$ cat src/rtl/ctrl_pkg.sv
// Shared encodings for the multi-cycle RV32I control path: FSM states, opcodes,
// datapath mux selects and fault codes.
package ctrl_pkg;

  typedef enum logic [3:0] {
    S_FETCH    = 4'd0,
    S_DECODE   = 4'd1,
    S_MEMADR   = 4'd2,
    S_MEMREAD  = 4'd3,
    S_MEMWB    = 4'd4,
    S_MEMWRITE = 4'd5,
    S_EXECR    = 4'd6,
    S_EXECI    = 4'd7,
    S_ALUWB    = 4'd8,
    S_BEQ      = 4'd9,
    S_JAL      = 4'd10,
    S_FAULT    = 4'd11
  } state_e;

  localparam logic [6:0] OP_LW  = 7'b0000011;
  localparam logic [6:0] OP_SW  = 7'b0100011;
  localparam logic [6:0] OP_R   = 7'b0110011;
  localparam logic [6:0] OP_I   = 7'b0010011;
  localparam logic [6:0] OP_BEQ = 7'b1100011;
  localparam logic [6:0] OP_JAL = 7'b1101111;

  localparam logic [1:0] ALUOP_ADD   = 2'b00;
  localparam logic [1:0] ALUOP_SUB   = 2'b01;
  localparam logic [1:0] ALUOP_FUNCT = 2'b10;

  localparam logic [1:0] RES_ALUOUT    = 2'b00;
  localparam logic [1:0] RES_DATA      = 2'b01;
  localparam logic [1:0] RES_ALURESULT = 2'b10;

  localparam logic [1:0] SRCA_PC    = 2'b00;
  localparam logic [1:0] SRCA_OLDPC = 2'b01;
  localparam logic [1:0] SRCA_RS1   = 2'b10;

  localparam logic [1:0] SRCB_RS2  = 2'b00;
  localparam logic [1:0] SRCB_IMM  = 2'b01;
  localparam logic [1:0] SRCB_FOUR = 2'b10;

  localparam logic [1:0] IMM_I = 2'b00;
  localparam logic [1:0] IMM_S = 2'b01;
  localparam logic [1:0] IMM_B = 2'b10;
  localparam logic [1:0] IMM_J = 2'b11;

  localparam logic [1:0] FAULT_NONE    = 2'b00;
  localparam logic [1:0] FAULT_ILLEGAL = 2'b01;
  localparam logic [1:0] FAULT_TIMEOUT = 2'b10;

endpackage

$ cat src/rtl/imm_src_decoder.sv
// Opcode -> immediate-format select; purely combinational so a pipelined core
// can reuse it in its decode stage.
module imm_src_decoder
  import ctrl_pkg::*;
(
  input  logic [6:0] op,
  output logic [1:0] imm_src
);

  always_comb begin
    unique case (op)
      OP_LW, OP_I: imm_src = IMM_I;
      OP_SW:       imm_src = IMM_S;
      OP_BEQ:      imm_src = IMM_B;
      OP_JAL:      imm_src = IMM_J;
      default:     imm_src = IMM_I;
    endcase
  end

endmodule

$ cat src/rtl/multicycle_controller.sv
// Main control FSM of the multi-cycle RV32I core, with a mem_ready handshake,
// a per-access wait timeout and a sticky fault code.
module multicycle_controller
  import ctrl_pkg::*;
#(
  parameter int unsigned MEM_TIMEOUT = 255,
  parameter int unsigned WAIT_W      = 8
) (
  input  logic       clk,
  input  logic       rst_n,
  input  logic [6:0] op,
  input  logic       zero,
  input  logic       mem_ready,
  output logic       pc_write,
  output logic       adr_src,
  output logic       mem_write,
  output logic       ir_write,
  output logic [1:0] result_src,
  output logic [1:0] alu_src_a,
  output logic [1:0] alu_src_b,
  output logic [1:0] alu_op,
  output logic [1:0] imm_src,
  output logic       reg_write,
  output logic       instr_retire,
  output logic [1:0] fault
);

  localparam logic [WAIT_W:0] TIMEOUT_LIM = (WAIT_W + 1)'(MEM_TIMEOUT);

  state_e            state_q, state_d;
  logic [WAIT_W-1:0] wait_q, wait_d;
  logic [1:0]        fault_q, fault_d;
  logic [WAIT_W:0]   wait_inc;
  logic [1:0]        fault_code;
  logic              pc_update, branch, waiting;
  logic              ir_write_s, mem_write_s, reg_write_s, retire_s;

  imm_src_decoder u_imm_src_decoder (
    .op      (op),
    .imm_src (imm_src)
  );

  assign wait_inc = {1'b0, wait_q} + {{WAIT_W{1'b0}}, 1'b1};

  // NOTE: every signal driven here gets a default first, so no path leaves one unassigned and no latch is inferred.
  always_comb begin
    state_d     = state_q;
    adr_src     = 1'b0;
    result_src  = RES_ALUOUT;
    alu_src_a   = SRCA_PC;
    alu_src_b   = SRCB_RS2;
    alu_op      = ALUOP_ADD;
    pc_update   = 1'b0;
    branch      = 1'b0;
    ir_write_s  = 1'b0;
    mem_write_s = 1'b0;
    reg_write_s = 1'b0;
    retire_s    = 1'b0;
    waiting     = 1'b0;
    fault_code  = FAULT_NONE;

    unique case (state_q)
      S_FETCH: begin
        alu_src_b  = SRCB_FOUR;
        result_src = RES_ALURESULT;
        ir_write_s = mem_ready;
        pc_update  = mem_ready;
        waiting    = !mem_ready;
        if (mem_ready) state_d = S_DECODE;
      end
      S_DECODE: begin
        alu_src_a = SRCA_OLDPC;
        alu_src_b = SRCB_IMM;
        unique case (op)
          OP_LW, OP_SW: state_d = S_MEMADR;
          OP_R:         state_d = S_EXECR;
          OP_I:         state_d = S_EXECI;
          OP_BEQ:       state_d = S_BEQ;
          OP_JAL:       state_d = S_JAL;
          default: begin
            state_d    = S_FAULT;
            fault_code = FAULT_ILLEGAL;
          end
        endcase
      end
      S_MEMADR: begin
        alu_src_a = SRCA_RS1;
        alu_src_b = SRCB_IMM;
        if (op == OP_LW) begin
          state_d = S_MEMREAD;
        end else if (op == OP_SW) begin
          state_d = S_MEMWRITE;
        end else begin
          state_d    = S_FAULT;
          fault_code = FAULT_ILLEGAL;
        end
      end
      S_MEMREAD: begin
        adr_src = 1'b1;
        waiting = !mem_ready;
        if (mem_ready) state_d = S_MEMWB;
      end
      S_MEMWB: begin
        result_src  = RES_DATA;
        reg_write_s = 1'b1;
        retire_s    = 1'b1;
        state_d     = S_FETCH;
      end
      S_MEMWRITE: begin
        adr_src     = 1'b1;
        mem_write_s = 1'b1;
        waiting     = !mem_ready;
        retire_s    = mem_ready;
        if (mem_ready) state_d = S_FETCH;
      end
      S_EXECR: begin
        alu_src_a = SRCA_RS1;
        alu_op    = ALUOP_FUNCT;
        state_d   = S_ALUWB;
      end
      S_EXECI: begin
        alu_src_a = SRCA_RS1;
        alu_src_b = SRCB_IMM;
        alu_op    = ALUOP_FUNCT;
        state_d   = S_ALUWB;
      end
      S_ALUWB: begin
        reg_write_s = 1'b1;
        retire_s    = 1'b1;
        state_d     = S_FETCH;
      end
      S_BEQ: begin
        alu_src_a = SRCA_RS1;
        alu_op    = ALUOP_SUB;
        branch    = 1'b1;
        retire_s  = 1'b1;
        state_d   = S_FETCH;
      end
      S_JAL: begin
        alu_src_a = SRCA_OLDPC;
        alu_src_b = SRCB_FOUR;
        pc_update = 1'b1;
        state_d   = S_ALUWB;
      end
      S_FAULT: state_d = S_FAULT;
      default: state_d = S_FETCH;
    endcase

    // A completing access (mem_ready=1) never counts as a wait, so it always beats the timeout.
    if (waiting && (wait_inc >= TIMEOUT_LIM)) begin
      state_d    = S_FAULT;
      fault_code = FAULT_TIMEOUT;
    end
  end

  always_comb begin
    if (state_d != state_q) wait_d = '0;
    else if (waiting)       wait_d = wait_inc[WAIT_W-1:0];
    else                    wait_d = wait_q;
    fault_d = (fault_q == FAULT_NONE) ? fault_code : fault_q;
  end

  // NOTE: state registers use non-blocking assignments so every flop samples pre-edge values.
  always_ff @(posedge clk or negedge rst_n) begin
    if (!rst_n) begin
      state_q <= S_FETCH;
      wait_q  <= '0;
      fault_q <= FAULT_NONE;
    end else begin
      state_q <= state_d;
      wait_q  <= wait_d;
      fault_q <= fault_d;
    end
  end

  // Gating with rst_n keeps FETCH's mem_ready-driven strobes quiet while reset is held.
  assign pc_write     = rst_n & (pc_update | (branch & zero));
  assign ir_write     = rst_n & ir_write_s;
  assign mem_write    = rst_n & mem_write_s;
  assign reg_write    = rst_n & reg_write_s;
  assign instr_retire = rst_n & retire_s;
  assign fault        = fault_q;

endmodule

$ cat config.mk
export PLATFORM = asap7
export DESIGN_NAME = multicycle_controller
export DESIGN_NICKNAME = d
export VERILOG_FILES = /design/src/rtl/ctrl_pkg.sv /design/src/rtl/imm_src_decoder.sv /design/src/rtl/multicycle_controller.sv
export SDC_FILE = /design/constraint.sdc
export NUM_CORES = 1
export LEC_CHECK = 0
export BUFFER_PORTS_ARGS = -buffer_cell BUFx4_ASAP7_75t_R
export CAP_MARGIN = 0
export CELL_PAD_IN_SITES_DETAIL_PLACEMENT = 0
export CELL_PAD_IN_SITES_GLOBAL_PLACEMENT = 1
export CORE_UTILIZATION = 39
export CORNER = TC
export DETAILED_ROUTE_END_ITERATION = 16
export PLACE_DENSITY = 0.77
export SYNTH_ARGS = -nofsm -noshare
export SYNTH_HDL_FRONTEND = slang
export SYNTH_SLANG_ARGS = --single-unit
export TNS_END_PERCENT = 10
$ cat constraint.sdc
# times in ps, capacitances in fF
create_clock -name clk -period 293 [get_ports clk]
set_input_delay 29.3 -clock clk [delete_from_list [all_inputs] [get_ports clk]]
set_output_delay 29.3 -clock clk [all_outputs]
set_load 5 [all_outputs]
$ cat asap7_excerpts/config.mk
# Excerpt of asap7/config.mk
# The design's config.mk overrides what is set with ?=.
export DONT_USE_CELLS          = *x1p*_ASAP7* *xp*_ASAP7*
export DONT_USE_CELLS          += SDF* ICG*
export MIN_ROUTING_LAYER       ?= M2
export MIN_CLK_ROUTING_LAYER   ?= M4
export MAX_ROUTING_LAYER       ?= M7
$ cat asap7_excerpts/tech.lef
# Excerpt of asap7/lef/asap7_tech_1x_201209.lef
LAYER M2
  TYPE ROUTING ;
  DIRECTION HORIZONTAL ;
  WIDTH 0.018 ;
  PITCH 0.045 0.036 ;
END M2
LAYER M3
  TYPE ROUTING ;
  DIRECTION VERTICAL ;
  PITCH 0.036 ;
  WIDTH 0.018 ;
END M3
LAYER M4
  TYPE ROUTING ;
  DIRECTION HORIZONTAL ;
  PITCH 0.048 ;
  WIDTH 0.024 ;
END M4
LAYER M5
  TYPE ROUTING ;
  DIRECTION VERTICAL ;
  PITCH 0.048 ;
  WIDTH 0.024 ;
END M5
LAYER M6
  TYPE ROUTING ;
  DIRECTION HORIZONTAL ;
  PITCH 0.064 ;
  WIDTH 0.032 ;
END M6
LAYER M7
  TYPE ROUTING ;
  DIRECTION VERTICAL ;
  PITCH 0.064 ;
  WIDTH 0.032 ;
  TYPE ROUTING ;
  DIRECTION VERTICAL ;
END M7
# Excerpt of asap7/lef/asap7sc7p5t_28_R_1x_220121a.lef
SITE asap7sc7p5t
  CLASS CORE ;
  SIZE 0.054 BY 0.270 ;
END asap7sc7p5t
$ cat asap7_excerpts/setRC.tcl
# Excerpt of asap7/setRC.tcl
# kohm/um and fF/um, for estimates until the routed wires are extracted.
set_layer_rc -layer M2 -resistance 4.62311E-02 -capacitance 1.84542E-01
set_layer_rc -layer M3 -resistance 3.63251E-02 -capacitance 1.53955E-01
set_layer_rc -layer M4 -resistance 2.03083E-02 -capacitance 1.89434E-01
set_layer_rc -layer M5 -resistance 1.93005E-02 -capacitance 1.71593E-01
set_layer_rc -layer M6 -resistance 1.18619E-02 -capacitance 1.76146E-01
set_layer_rc -layer M7 -resistance 1.25311E-02 -capacitance 1.47030E-01
set_wire_rc -signal -resistance 3.23151E-02 -capacitance 1.73323E-01
set_wire_rc -clock -resistance 5.13971E-02 -capacitance 1.44549E-01
$ cat asap7_excerpts/cells.lib
/* Excerpt of the cell library that the flow read, with its values unchanged. It holds, for a
   selection of cell families, the type with the most instances after synthesis of the first run. It
   also covers part of the worst setup path after synthesis of the first run. Some of that path's
   arcs have their delay table, with only the index points near the path's slews and loads. Where
   several tables fit an arc's edges, the slowest sets its delay; tables that set no delay on this
   path are left out. Units and nominal conditions, the same in each file, are given once. Other
   cells, attributes and tables are omitted. */
/* asap7/lib/NLDM/asap7sc7p5t_AO_RVT_TT_nldm_211120.lib.gz */
library (asap7sc7p5t_AO_RVT_TT_nldm_211120) {
  delay_model : table_lookup;
  capacitive_load_unit (1,ff);
  leakage_power_unit : "1pW";
  time_unit : "1ps";
  voltage_unit : "1V";
  nom_temperature : 25;
  nom_voltage : 0.7;
  operating_conditions (PVT_0P7V_25C) {
    process : 1;
    temperature : 25;
    voltage : 0.7;
  }
  lu_table_template (delay_template_7x7_x1) {
    variable_1 : input_net_transition;
    variable_2 : total_output_net_capacitance;
  }
  cell (AO21x1_ASAP7_75t_R) {
    area : 0.08748;
    leakage_power () {
      value : 121.333;
    }
    pin (Y) {
      direction : output;
      function : "(A1 * A2) + (B)";
    }
    pin (A1) {
      direction : input;
      capacitance : 0.556025;
    }
    pin (A2) {
      direction : input;
      capacitance : 0.57002;
    }
    pin (B) {
      direction : input;
      capacitance : 0.570737;
    }
  }
  cell (AO21x2_ASAP7_75t_R) {
    area : 0.10206;
    pin (Y) {
      direction : output;
      function : "(A1 * A2) + (B)";
      timing () {
        related_pin : "B";
        timing_sense : positive_unate;
        timing_type : combinational;
        when : "(!A1 * A2)";
        cell_fall (delay_template_7x7_x1) {
          index_1 ("10, 20");
          index_2 ("2.88, 5.76");
          values ( \
            "30.1124, 35.8648", \
            "32.6963, 38.4512" \
          );
        }
      }
    }
    pin (A1) {
      direction : input;
      capacitance : 0.556339;
    }
    pin (A2) {
      direction : input;
      capacitance : 0.5718;
    }
    pin (B) {
      direction : input;
      capacitance : 0.572446;
    }
  }
}
/* asap7/lib/NLDM/asap7sc7p5t_SEQ_RVT_TT_nldm_220123.lib */
library (asap7sc7p5t_SEQ_RVT_TT_nldm_220123) {
  lu_table_template (delay_template_7x7) {
    variable_1 : input_net_transition;
    variable_2 : total_output_net_capacitance;
  }
  cell (DFFASRHQNx1_ASAP7_75t_R) {
    area : 0.37908;
    leakage_power () {
      value : 288.555;
    }
    pin (QN) {
      direction : output;
      function : "IQN";
      timing () {
        related_pin : "CLK";
        timing_sense : non_unate;
        timing_type : rising_edge;
        cell_fall (delay_template_7x7) {
          index_1 ("5, 10");
          index_2 ("2.88, 5.76");
          values ( \
            "67.2161, 80.6453", \
            "68.9454, 82.3745" \
          );
        }
      }
    }
    pin (CLK) {
      direction : input;
      capacitance : 0.462899;
    }
    pin (D) {
      direction : input;
      capacitance : 0.561679;
    }
    pin (RESETN) {
      direction : input;
      capacitance : 0.73979;
    }
    pin (SETN) {
      direction : input;
      capacitance : 1.07945;
    }
    ff (IQN,IQNN) {
      clear : "!SETN";
      clocked_on : "CLK";
      next_state : "!D";
      preset : "!RESETN";
    }
  }
}
/* asap7/lib/NLDM/asap7sc7p5t_SIMPLE_RVT_TT_nldm_211120.lib.gz */
library (asap7sc7p5t_SIMPLE_RVT_TT_nldm_211120) {
  lu_table_template (delay_template_7x7_x1) {
    variable_1 : input_net_transition;
    variable_2 : total_output_net_capacitance;
  }
  cell (AND3x1_ASAP7_75t_R) {
    area : 0.08748;
    leakage_power () {
      value : 100.76;
    }
    pin (Y) {
      direction : output;
      function : "(A * B * C)";
      timing () {
        related_pin : "A";
        timing_sense : positive_unate;
        timing_type : combinational;
        cell_fall (delay_template_7x7_x1) {
          index_1 ("10, 20, 40, 80");
          index_2 ("1.44, 2.88, 5.76");
          values ( \
            "18.288, 23.1611, 32.5894", \
            "21.6271, 26.5199, 35.9318", \
            "26.3348, 31.3535, 40.8428", \
            "32.7589, 37.8929, 47.4787" \
          );
        }
      }
    }
    pin (A) {
      direction : input;
      capacitance : 0.589755;
    }
    pin (B) {
      direction : input;
      capacitance : 0.553015;
    }
    pin (C) {
      direction : input;
      capacitance : 0.55229;
    }
  }
  cell (AND3x2_ASAP7_75t_R) {
    area : 0.10206;
    pin (Y) {
      direction : output;
      function : "(A * B * C)";
      timing () {
        related_pin : "B";
        timing_sense : positive_unate;
        timing_type : combinational;
        cell_rise (delay_template_7x7_x1) {
          index_1 ("10, 20, 40, 80");
          index_2 ("1.44, 2.88, 5.76");
          values ( \
            "29.0595, 33.2905, 40.3121", \
            "31.3807, 35.5937, 42.6091", \
            "35.785, 40.0174, 47.0362", \
            "42.7308, 47.1305, 54.3106" \
          );
        }
      }
    }
    pin (A) {
      direction : input;
      capacitance : 0.590458;
    }
    pin (B) {
      direction : input;
      capacitance : 0.550805;
    }
    pin (C) {
      direction : input;
      capacitance : 0.584114;
    }
  }
  cell (OR5x1_ASAP7_75t_R) {
    area : 0.11664;
    pin (Y) {
      direction : output;
      function : "(A) + (B) + (C) + (D) + (E)";
      timing () {
        related_pin : "D";
        timing_sense : positive_unate;
        timing_type : combinational;
        cell_fall (delay_template_7x7_x1) {
          index_1 ("20, 40, 80");
          index_2 ("0.72, 1.44, 2.88");
          values ( \
            "47.8468, 52.3726, 59.6515", \
            "51.3961, 55.9351, 63.1926", \
            "56.8545, 61.5112, 68.937" \
          );
        }
      }
    }
    pin (A) {
      direction : input;
      capacitance : 0.516661;
    }
    pin (B) {
      direction : input;
      capacitance : 0.469667;
    }
    pin (C) {
      direction : input;
      capacitance : 0.468006;
    }
    pin (D) {
      direction : input;
      capacitance : 0.468636;
    }
    pin (E) {
      direction : input;
      capacitance : 0.505944;
    }
  }
  cell (XNOR2x2_ASAP7_75t_R) {
    area : 0.16038;
    pin (Y) {
      direction : output;
      function : "(A * B) + (!A * !B)";
      timing () {
        related_pin : "B";
        timing_sense : negative_unate;
        timing_type : combinational;
        when : "!A";
        cell_rise (delay_template_7x7_x1) {
          index_1 ("10, 20, 40");
          index_2 ("1.44, 2.88");
          values ( \
            "29.7374, 33.0178", \
            "32.7222, 36.0274", \
            "37.669, 40.9712" \
          );
        }
      }
    }
    pin (A) {
      direction : input;
      capacitance : 0.972655;
    }
    pin (B) {
      direction : input;
      capacitance : 0.940348;
    }
  }
}
# --- Use of the excerpt's cells after synthesis of the first run ---
synth_cell_usage:
  columns: ["lib_cell", "count", "total_area_um2"]
  rows:
  - ["AND3x1", 17, 1.487]
  - ["DFFASRHQNx1", 14, 5.307]
  - ["AO21x1", 12, 1.050]
  - ["AND3x2", 9, 0.919]
  - ["XNOR2x2", 2, 0.321]
  - ["OR5x1", 1, 0.117]
  - ["AO21x2", 1, 0.102]
  - ["other types (25)", 97, 9.477]
  - ["total", 153, 18.779]

# --- Slew, load and delay along the worst setup path after synthesis of the first run ---
# No wires, ideal clock.
synth_path_start:
  path_kind: "reg2reg"
  launch_clk_at_ps: 0.0
synth_path_arcs:
  columns: ["lib_cell", "arc", "edge_in_out", "input_transition_ps", "output_load_fF", "arc_delay_ps"]
  rows:
  - ["DFFASRHQNx1", "CLK to QN", "rise to fall", 0.0, 3.20, 67.0]
  - ["OR3x1", "A to Y", "fall to fall", 40.2, 2.71, 44.1]
  - ["OR5x1", "D to Y", "fall to fall", 25.5, 0.57, 47.9]
  - ["AO21x2", "B to Y", "fall to fall", 15.1, 4.25, 34.2]
  - ["AND3x1", "A to Y", "fall to fall", 20.5, 1.46, 21.8]
  - ["XNOR2x2", "B to Y", "fall to rise", 13.0, 1.07, 29.8]
  - ["AND3x2", "A to Y", "rise to rise", 11.3, 3.34, 34.0]
  - ["AND3x2", "B to Y", "rise to rise", 22.9, 0.56, 29.4]
synth_capture:
  arrival_ps: 308.2
  required_ps: 272.6
  slack_ps: -35.6

==> run summary, run 1 <==
dpl cell area: 26.7 um^2
# fillers: 252
Final min period: 321 ps
CTS HTree Levels: 1
Top Ports: 29
core area: 46.7 um^2
Routed Antenna Nets: 0
CP Class: reg2reg
Initial Utilization: 0.402
FF+latch area: 5.31 um^2
fin crit share: 1.09
commonest cells after routing, fill and taps aside: 31 x BUFx3, 24 x BUFx4, 17 x AND3x1
commonest non-fill, non-tap cell in the layout: BUFx3
internal power: 0.0532 mW
chip width: 8.94 um
Crit. End Element: register
Synth cell types: 32
violated checks: negative setup slack
HPWL Detailed: 362 um
CTS tree: done
Die ar.: 79.9 um^2
critical-path maximum fanout: 8
routed via count: 1754
area of the mapped netlist: 18.8 um^2
Yosys Warn Count: 1
Final Wtd Congestion: 0.526
Power Dens Cells: 2750 mW/mm^2
row cnt: 25
TritonCTS buffer count: 3
Design Area, Final: 27.8 um^2
ant diodes: 0
worst path cell trace: BUFx6f > XNOR2x2 > NAND2x1 > AO21x2 > NAND2x1 > OR3x4 > XNOR2x1 > AND3x2
Worst Hold Class: in2async
max-slew violation count: 0
fraction of layout cells with a size suffix above 1: 0.517
FF-to-FF setup slack: -28 ps
Worst Max-Slew Pin Slew: 57.7 ps
RSZ-0062 raised after global routing: yes
combinational power share: 0.168
Initial DRC Count: 29
CTS root buf: BUFx2
number of synthesized register bits: 14
pin count of the biggest net entering global routing: 20
deepest clock path buffer count: 2
Max VDD drop: 1.12 mV
I/O Buffers: 28
Leak: 35.1 nW
grt ovf: 0
Worst slew margin: 0.820
Final Hold Fails: 0
required time of the worst setup path: 317 ps
sequential cell area fraction in the yosys report: 0.283
first-pass GRT wire length: 721 um
CP max stage cell: DFFASRHQNx1
type of origin of the critical path: register
Critical Path AT: 345 ps
DRC viols: 0
# Max-Cap Violations: 0
fmax: 3120 MHz
Avg Inst Size Synth: 0.123 um^2
Layout area overhead: 47.9%
Top cell by count, worst path: NAND2x1
vias in the first global route: 1666
setup ws final: -27.7 ps
Multi-input gate area: 12.3 um^2
via-per-instance ratio: 6.26
switching share of power: 0.302
clock group share of total power: 0.353
drt wl/cell: 1.56 um
Post-Route Skew: 3.47 ps
Sw Pwr: 0.0230 mW
Final Setup Violations: 10
Layout Utilization: 0.595
die span in y: 8.94 um
Total GRT Usage: 0.0698
Pre-antenna DRT Iters: 2
worst-skew pair later-pin latency: 42 ps
CP peak stage delay: 70 ps
status: finished, violations left
Sink Count: 14
CTS clk-pin slew, worst paths: 24 ps
final WL: 438 um
register share of total power: 0.478
Layout Nets: 243
Mapped Cells: 153
==> cells in the mapped netlist, drive strengths merged <==
master	number	area, um^2
AND3	26	2.41
DFFASRHQN	14	5.31
AO21	13	1.15
OR3	13	1.20
INV	11	0.510
AND2	10	0.933
BUF	9	0.816
AND4	7	0.729
NOR2	7	0.612
XOR2	7	1.12
OA21	6	0.612
NAND2	5	0.437
OAI21	5	0.583
XNOR2	4	0.671
AO32	3	0.350
OA211	3	0.350
OR2	3	0.262
AND5	2	0.233
OR4	2	0.204
AO22	1	0.131
OR5	1	0.117
TIEHI	1	0.0437
==> timing repair <==
item	CTS	global route
hold endpoints to repair	14	0
gates resized for setup	10	6
pin swaps	7	2
setup buffers	2	0
setup endpoints to repair	12	16
hold buffers	1	0
==> layout make-up <==
cell class	count	area share
timing repair buffer	70	0.264
inverter	11	0.0184
sequential	14	0.191
tie	14	0.0220
multi-input combinational	118	0.444
tap	50	0.0525
clock buffer	3	0.00787
==> cell families (layout without fill, tap and decap cells) <==
group,Yosys count,after routing,synth area share
AND/OR/NAND/NOR,76,76,0.380
AO/OA/AOI/OAI,31,31,0.169
buffers and inverters,20,84,0.0707
flip-flops,14,14,0.283
XOR/XNOR,11,11,0.0955
other,1,14,0.00233
==> power groups by stage <==
stage | Combinational, mW | Clock (mW) | Sequential (mW)
4_1_cts | 0.0128 | 0.0275 | 0.0365
3_5_place_dp | 0.0125 | 0 | 0.0377
6_report | 0.0129 | 0.0269 | 0.0365
2_1_floorplan | 0.00444 | 0 | 0.0377
3_3_place_gp | 0.0124 | 0 | 0.0377
5_1_grt | 0.0135 | 0.0290 | 0.0365
==> worst max-delay path, delay by kind of cell, from the launching register on <==
family | cells | cell delay [ps]
AO/OA/AOI/OAI | 1 | 29
buffers and inverters | 1 | 26
flip-flops | 1 | 70
XOR/XNOR | 2 | 71
AND/OR/NAND/NOR | 4 | 105
==> per-stage QoR <==
step | hold slack (ps) | setup WS (ps) | power [mW] | setup TNS (ps) | std cells
CTS | 3.86 | -24.7 | 0.0768 | -203 | 280
global route | 3.10 | -34.6 | 0.0789 | -305 | 280
detailed placement | 38.5 | -24.6 | 0.0502 | -184 | 274
finish | 3.61 | -27.7 | 0.0763 | -223 | 280
floorplan | 8.14 | -28.5 | 0.0422 | -212 | 166
global placement | 38.2 | -19.3 | 0.0501 | -151 | 274
==> registers in the layout, indices dropped and copies added (netlist names) <==
| signal | cells |
|---|---|
| wait_q | 8 |
| fault | 2 |
| state_q | 4 |
==> metal layers <==
layer / routed length, um / track usage / vias to the layer above
M1: - / - / 681
M6: 0 / 0 / 0
M7: 0 / 0 / -
M5: 14 / 0.0187 / 0
M3: 230 / 0.151 / 99
M2: 154 / 0.145 / 960
M4: 39 / 0.0226 / 14
==> path summary, 6_finish.rpt <==
kind                       startpoint         end  depth (start not counted)
max                        state_q[1]   wait_q[6]                          8
min                             rst_n    fault[1]                          2
max reg2reg                state_q[1]   wait_q[6]                          8
min reg2reg                  fault[1]    fault[1]                          1
max in group asynchronous       rst_n  state_q[3]                          2
min in group clk             fault[1]    fault[1]                          1
Note: power is estimated with default switching activity, not from simulation.
==> run 2, diff against run 1 <==
--- a/config.mk
+++ b/config.mk
@@ -9,10 +9,10 @@
 export CAP_MARGIN = 0
 export CELL_PAD_IN_SITES_DETAIL_PLACEMENT = 0
 export CELL_PAD_IN_SITES_GLOBAL_PLACEMENT = 1
-export CORE_UTILIZATION = 39
+export CORE_UTILIZATION = 43
 export CORNER = TC
 export DETAILED_ROUTE_END_ITERATION = 16
-export PLACE_DENSITY = 0.77
+export PLACE_DENSITY = 0.8
 export SYNTH_ARGS = -nofsm -noshare
 export SYNTH_HDL_FRONTEND = slang
 export SYNTH_SLANG_ARGS = --single-unit
==> constraint.sdc (replaced) <==
# times in ps, capacitances in fF
create_clock -name clk -period 340 [get_ports clk]
set_input_delay 34 -clock clk [delete_from_list [all_inputs] [get_ports clk]]
set_output_delay 34 -clock clk [all_outputs]
set_load 5 [all_outputs]
==> run summary, run 2 (synthesis gave the netlist of run 1 again) <==
TNS Setup: 0 ps (was -223 ps)
clock group share of total power: 0.465 (was 0.353)
routed wire length on M4: 34 um (was 39 um)
internal power: 0.0545 mW (was 0.0532 mW)
Worst Hold Class: in2async (unchanged)
Routed Antenna Nets: 0 (unchanged)
RSZ-0062 raised after global routing: no (was yes)
CTS tree: done (unchanged)
Initial Utilization: 0.444 (was 0.402)
type of origin of the critical path: register (unchanged)
Final min period: 334 ps (was 321 ps)
deepest clock path buffer count: 2 (unchanged)
Pre-antenna DRT Iters: 2 (unchanged)
via-per-instance ratio: 6.45 (was 6.26)
chip width: 8.61 um (was 8.94 um)
Total GRT Usage: 0.0725 (was 0.0698)
# placed instances: 243 (was 274)
Critical Path Source: state_q[1] (unchanged)
core area: 42.3 um^2 (was 46.7 um^2)
vias in the first global route: 1553 (was 1666)
Layout Utilization: 0.586 (was 0.595)
commonest non-fill, non-tap cell in the layout: BUFx4 (was BUFx3)
# fillers: 280 (was 252)
Layout area overhead: 32.1% (was 47.9%)
Post-Route Skew: 3.19 ps (was 3.47 ps)
Worst Max-Slew Pin Slew: 72.4 ps (was 57.7 ps)
required time of the worst setup path: 367 ps (was 317 ps)
# Max-Cap Violations: 0 (unchanged)
max-slew violation count: 0 (unchanged)
Design Area, Final: 24.8 um^2 (was 27.8 um^2)
Biggest register: wait_q (unchanged)
pin count of the biggest net entering global routing: 21 (was 20)
ant diodes: 0 (unchanged)
Max Used Layer: M5 (unchanged)
critical-path maximum fanout: 8 (unchanged)
status: finished clean (was finished, violations left)
drt wl/cell: 1.73 um (was 1.56 um)
Layout Nets: 216 (was 243)
TritonCTS buffer count: 3 (unchanged)
Largest register FFs: 8 (unchanged)
worst reg2reg path depth: 8 (unchanged)
switching share of power: 0.293 (was 0.302)
Max VDD drop: 0.979 mV (was 1.12 mV)
grt ovf: 0 (unchanged)
Top Ports: 29 (unchanged)
die span in y: 8.61 um (was 8.94 um)
I/O Buffers: 28 (unchanged)
CP Class: reg2reg (unchanged)
commonest cells after routing, fill and taps aside: 28 x BUFx4, 17 x AND3x1, 14 x DFFASRHQNx1, 14 x TIEHIx1, 12 x AO21x1 (was 31 x BUFx3, 24 x BUFx4, 17 x AND3x1)
Final Power: 0.0771 mW (was 0.0763 mW)
Final Wtd Congestion: 0.508 (was 0.526)
fin crit share: 0.982 (was 1.09)
DRC viols: 0 (unchanged)
Final Setup Violations: 0 (was 10)
fmax: 3000 MHz (was 3120 MHz)
CTS HTree Levels: 1 (unchanged)
row cnt: 24 (was 25)
register share of total power: 0.407 (was 0.478)
Cell Count, Final, Fillers Out: 252 (was 280)
post-route M2 wirelength: 158 um (was 154 um)
Leak: 27.8 nW (was 35.1 nW)
fraction of layout cells with a size suffix above 1: 0.451 (was 0.517)
Die ar.: 74.1 um^2 (was 79.9 um^2)
final WL: 435 um (was 438 um)
first-pass GRT wire length: 711 um (was 721 um)
Crit. End Element: register (unchanged)
M3 wire length: 228 um (was 230 um)
dpl cell area: 23.9 um^2 (was 26.7 um^2)
Critical Path AT: 361 ps (was 345 ps)
HPWL Detailed: 330 um (was 362 um)
worst reg2reg path endpoint: wait_q[6] (unchanged)
Worst R2R Start: state_q[1] (unchanged)
Initial DRC Count: 36 (was 29)
combinational power share: 0.128 (was 0.168)
Final Hold Fails: 0 (unchanged)
CTS clk-pin slew, worst paths: 28 ps (was 24 ps)
worst-skew pair later-pin latency: 43 ps (was 42 ps)
Sink Count: 14 (unchanged)
routed via count: 1626 (was 1754)
Power Dens Cells: 3110 mW/mm^2 (was 2750 mW/mm^2)
Worst slew margin: 0.774 (was 0.820)
CTS root buf: BUFx2 (unchanged)
Sw Pwr: 0.0226 mW (was 0.0230 mW)
FF-to-FF setup slack: 6 ps (was -28 ps)
run 2: cell count changes in the layout (fill, tap and decap cells not counted), sizes merged:
cell and change:
BUF -26
run 2: routing by layer:
| layer | track usage | vias to the layer above |
|---|---|---|
| M2 | 0.151 | 893 |
| M5 | 0.0224 | 0 |
| M7 | 0 | - |
| M3 | 0.157 | 83 |
| M1 | - | 630 |
| M6 | 0 | 0 |
| M4 | 0.0187 | 20 |
run 2: timing repair:
| action | 4_1_cts | 5_1_grt |
|---|---|---|
| gates resized for setup | 0 | 1 |
| endpoints found under the setup margin | 0 | 8 |
| hold buffers | 1 | 0 |
| setup buffers | 0 | 3 |
| hold endpoints to repair | 14 | 0 |
run 2: worst max-delay path by stage:
stage / slack, ps / to
floorplan: 11 / wait_q[0]
global placement: 10 / wait_q[0]
detailed placement: 5 / wait_q[2]
CTS: 0.7 / wait_q[4]
global route: 0.9 / wait_q[6]
finish: 6 / wait_q[6]
run 2: cell type report:
type                       instances  area (um^2)  area share
clock buffer                       4        0.394      0.0159
inverter                          11        0.510      0.0206
multi-input combinational        118         12.2       0.492
sequential                        14         5.31       0.214
tap                               48         1.40      0.0564
tie                               14        0.612      0.0247
timing repair buffer              43         4.37       0.176
run 2: critical path, cell delays in order (launching register included):
cell,delay (ps)
DFFASRHQNx1,73
BUFx6f,27
XNOR2x2,38
NAND2x1,12
AO21x2,31
NAND2x1,12
OR3x4,47
XNOR2x1,35
AND3x2,39
run 2: power groups by stage:
stage	sequential, mW	clock (mW)	combinational, mW
after floorplan	0.0325	0	0.00383
after global placement	0.0325	0	0.00944
after detailed placement	0.0325	0	0.00954
after CTS	0.0314	0.0362	0.00975
after global routing	0.0314	0.0374	0.0104
final	0.0314	0.0359	0.00986
run 2: stage by stage:
stage,setup slack [ps],hold WS (ps)
floorplan,11.4,12.8
global placement,10.1,43.0
detailed placement,5.07,43.3
CTS,0.713,5.96
global route,0.896,6.05
finish,6.14,5.34
==> run 3, diff against run 2 <==
--- a/config.mk
+++ b/config.mk
@@ -9,6 +9,7 @@
 export CAP_MARGIN = 0
 export CELL_PAD_IN_SITES_DETAIL_PLACEMENT = 0
 export CELL_PAD_IN_SITES_GLOBAL_PLACEMENT = 1
+export CORE_MARGIN = 2
 export CORE_UTILIZATION = 43
 export CORNER = TC
 export DETAILED_ROUTE_END_ITERATION = 16
==> run summary, run 3 (synthesis gave the netlist of run 1 again) <==
Critical Path AT: 355 ps (was 361 ps)
routed via count: 1605 (was 1626)
drt wl/cell: 1.75 um (was 1.73 um)
Fin Hold WS: 9.07 ps (was 5.34 ps)
Layout area overhead: 31.2% (was 32.1%)
HPWL Detailed: 347 um (was 330 um)
Routed Antenna Nets: 0 (unchanged)
# placed instances: 243 (unchanged)
dpl cell area: 24.0 um^2 (was 23.9 um^2)
status: finished clean (unchanged)
commonest cells after routing, fill and taps aside: 28 x BUFx4, 17 x AND3x1, 14 x DFFASRHQNx1, 14 x TIEHIx1, 12 x AO21x1 (unchanged)
Power Dens Cells: 2640 mW/mm^2 (was 3110 mW/mm^2)
required time of the worst setup path: 365 ps (was 367 ps)
row cnt: 23 (was 24)
Crit. End Element: register (unchanged)
Die ar.: 113 um^2 (was 74.1 um^2)
Top Ports: 29 (unchanged)
Design Area, Final: 24.6 um^2 (was 24.8 um^2)
TritonCTS buffer count: 3 (unchanged)
Post-Route Skew: 3.37 ps (was 3.19 ps)
DRC viols: 0 (unchanged)
Worst Hold Class: in2async (unchanged)
Max VDD drop: 1.63 mV (was 0.979 mV)
die span in y: 10.6 um (was 8.61 um)
Final Wtd Congestion: 0.508 (about the same)
CTS tree: done (unchanged)
critical-path maximum fanout: 21 (was 8)
CTS clk-pin slew, worst paths: 25 ps (was 28 ps)
Biggest register: wait_q (unchanged)
Worst slew margin: 0.822 (was 0.774)
chip width: 10.6 um (was 8.61 um)
commonest non-fill, non-tap cell in the layout: BUFx4 (unchanged)
Final min period: 330 ps (was 334 ps)
CP Class: reg2reg (unchanged)
worst-skew pair later-pin latency: 42 ps (was 43 ps)
post-cts resize count: 0 (unchanged)
fraction of layout cells with a size suffix above 1: 0.454 (was 0.451)
Cell Count, Final, Fillers Out: 251 (was 252)
fin crit share: 0.971 (was 0.982)
CTS root buf: BUFx2 (unchanged)
CTS HTree Levels: 1 (unchanged)
type of origin of the critical path: register (unchanged)
grt ovf: 0 (unchanged)
Total GRT Usage: 0.0476 (was 0.0725)
fmax: 3030 MHz (was 3000 MHz)
M3 wire length: 211 um (was 228 um)
routed wire length on M4: 46 um (was 34 um)
setup ws final: 9.70 ps (was 6.14 ps)
via-per-instance ratio: 6.39 (was 6.45)
deepest clock path buffer count: 2 (unchanged)
FF-to-FF setup slack: 10 ps (was 6 ps)
Final Power: 0.0650 mW (was 0.0771 mW)
first-pass GRT wire length: 707 um (was 711 um)
ant diodes: 0 (unchanged)
# Max-Cap Violations: 0 (unchanged)
I/O Buffers: 28 (unchanged)
vias in the first global route: 1471 (was 1553)
Initial Utilization: 0.463 (was 0.444)
Final Setup Violations: 0 (unchanged)
Worst Max-Slew Pin Slew: 56.9 ps (was 72.4 ps)
Leak: 27.8 nW (about the same)
pin count of the biggest net entering global routing: 22 (was 21)
Final Hold Fails: 0 (unchanged)
worst slack at placement: 12.5 ps (was 5.07 ps)
Sink Count: 14 (unchanged)
final WL: 439 um (was 435 um)
post-route M2 wirelength: 177 um (was 158 um)
core area: 40.6 um^2 (was 42.3 um^2)
max-slew violation count: 0 (unchanged)
Largest register FFs: 8 (unchanged)
Initial DRC Count: 43 (was 36)
Layout Nets: 218 (was 216)
Pre-antenna DRT Iters: 2 (unchanged)
==> run 3: changes by cell type in the layout (fill, tap and decap cells not counted), sizes merged <==
cell	previous run	this run
BUF	47	48
==> run 3: worst max-delay path, stage by stage, from the launching register on <==
cell         delay (ps)
DFFASRHQNx1          68
BUFx6f               32
NAND2x1              28
OR3x1                29
AO32x1               28
AND3x1               30
XNOR2x2              27
AND3x2               36
AND3x2               31
==> run 3: through the flow <==
step | util | setup TNS, ps
2_1_floorplan | - | 0
3_3_place_gp | 0.592 | 0
3_5_place_dp | 0.592 | 0
4_1_cts | 0.599 | 0
5_1_grt | 0.607 | -3.38
6_report | 0.607 | 0
==> run 3: layout make-up <==
| cell class | instances | area [um^2] |
|---|---|---|
| fillers | 227 | 15.9 |
| clock buffers | 3 | 0.219 |
| multi-input cells | 118 | 12.1 |
| tie cells | 14 | 0.612 |
| inverters | 11 | 0.510 |
| flip-flops and latches | 14 | 5.31 |
| well taps | 46 | 1.34 |
| repair buffers | 45 | 4.55 |
==> run 3: final timing paths <==
check	cells past startpoint	end	from
max	8	wait_q[5]	state_q[2]
min	2	wait_q[7]	rst_n
max reg2reg	8	wait_q[5]	state_q[2]
min reg2reg	1	fault[0]	fault[0]
max in group asynchronous	2	wait_q[0]	rst_n
min in group clk	1	fault[0]	fault[0]
==> run 3: where the power goes <==
| part | internal [mW] | total, mW | switching (mW) |
|---|---|---|---|
| Clock | 0.00916 | 0.0239 | 0.0147 |
| Sequential | 0.0314 | 0.0314 | 0 |
| Combinational | 0.00424 | 0.00970 | 0.00544 |
==> run 3: repair_timing <==
action                     in CTS  in global routing
hold endpoints to repair       14                  0
setup buffers                   0                  3
hold buffers                    1                  0
setup endpoints to repair       0                  8
==> run 3: metal layers <==
| layer | track usage | part of all wire | vias to the layer above |
|---|---|---|---|
| M1 | - | - | 631 |
| M3 | 0.0957 | 0.48 | 78 |
| M2 | 0.107 | 0.40 | 884 |
| M4 | 0.0230 | 0.10 | 12 |
| M5 | 0.00444 | 0.0091 | 0 |
| M7 | 0 | 0 | - |
| M6 | 0 | 0 | 0 |
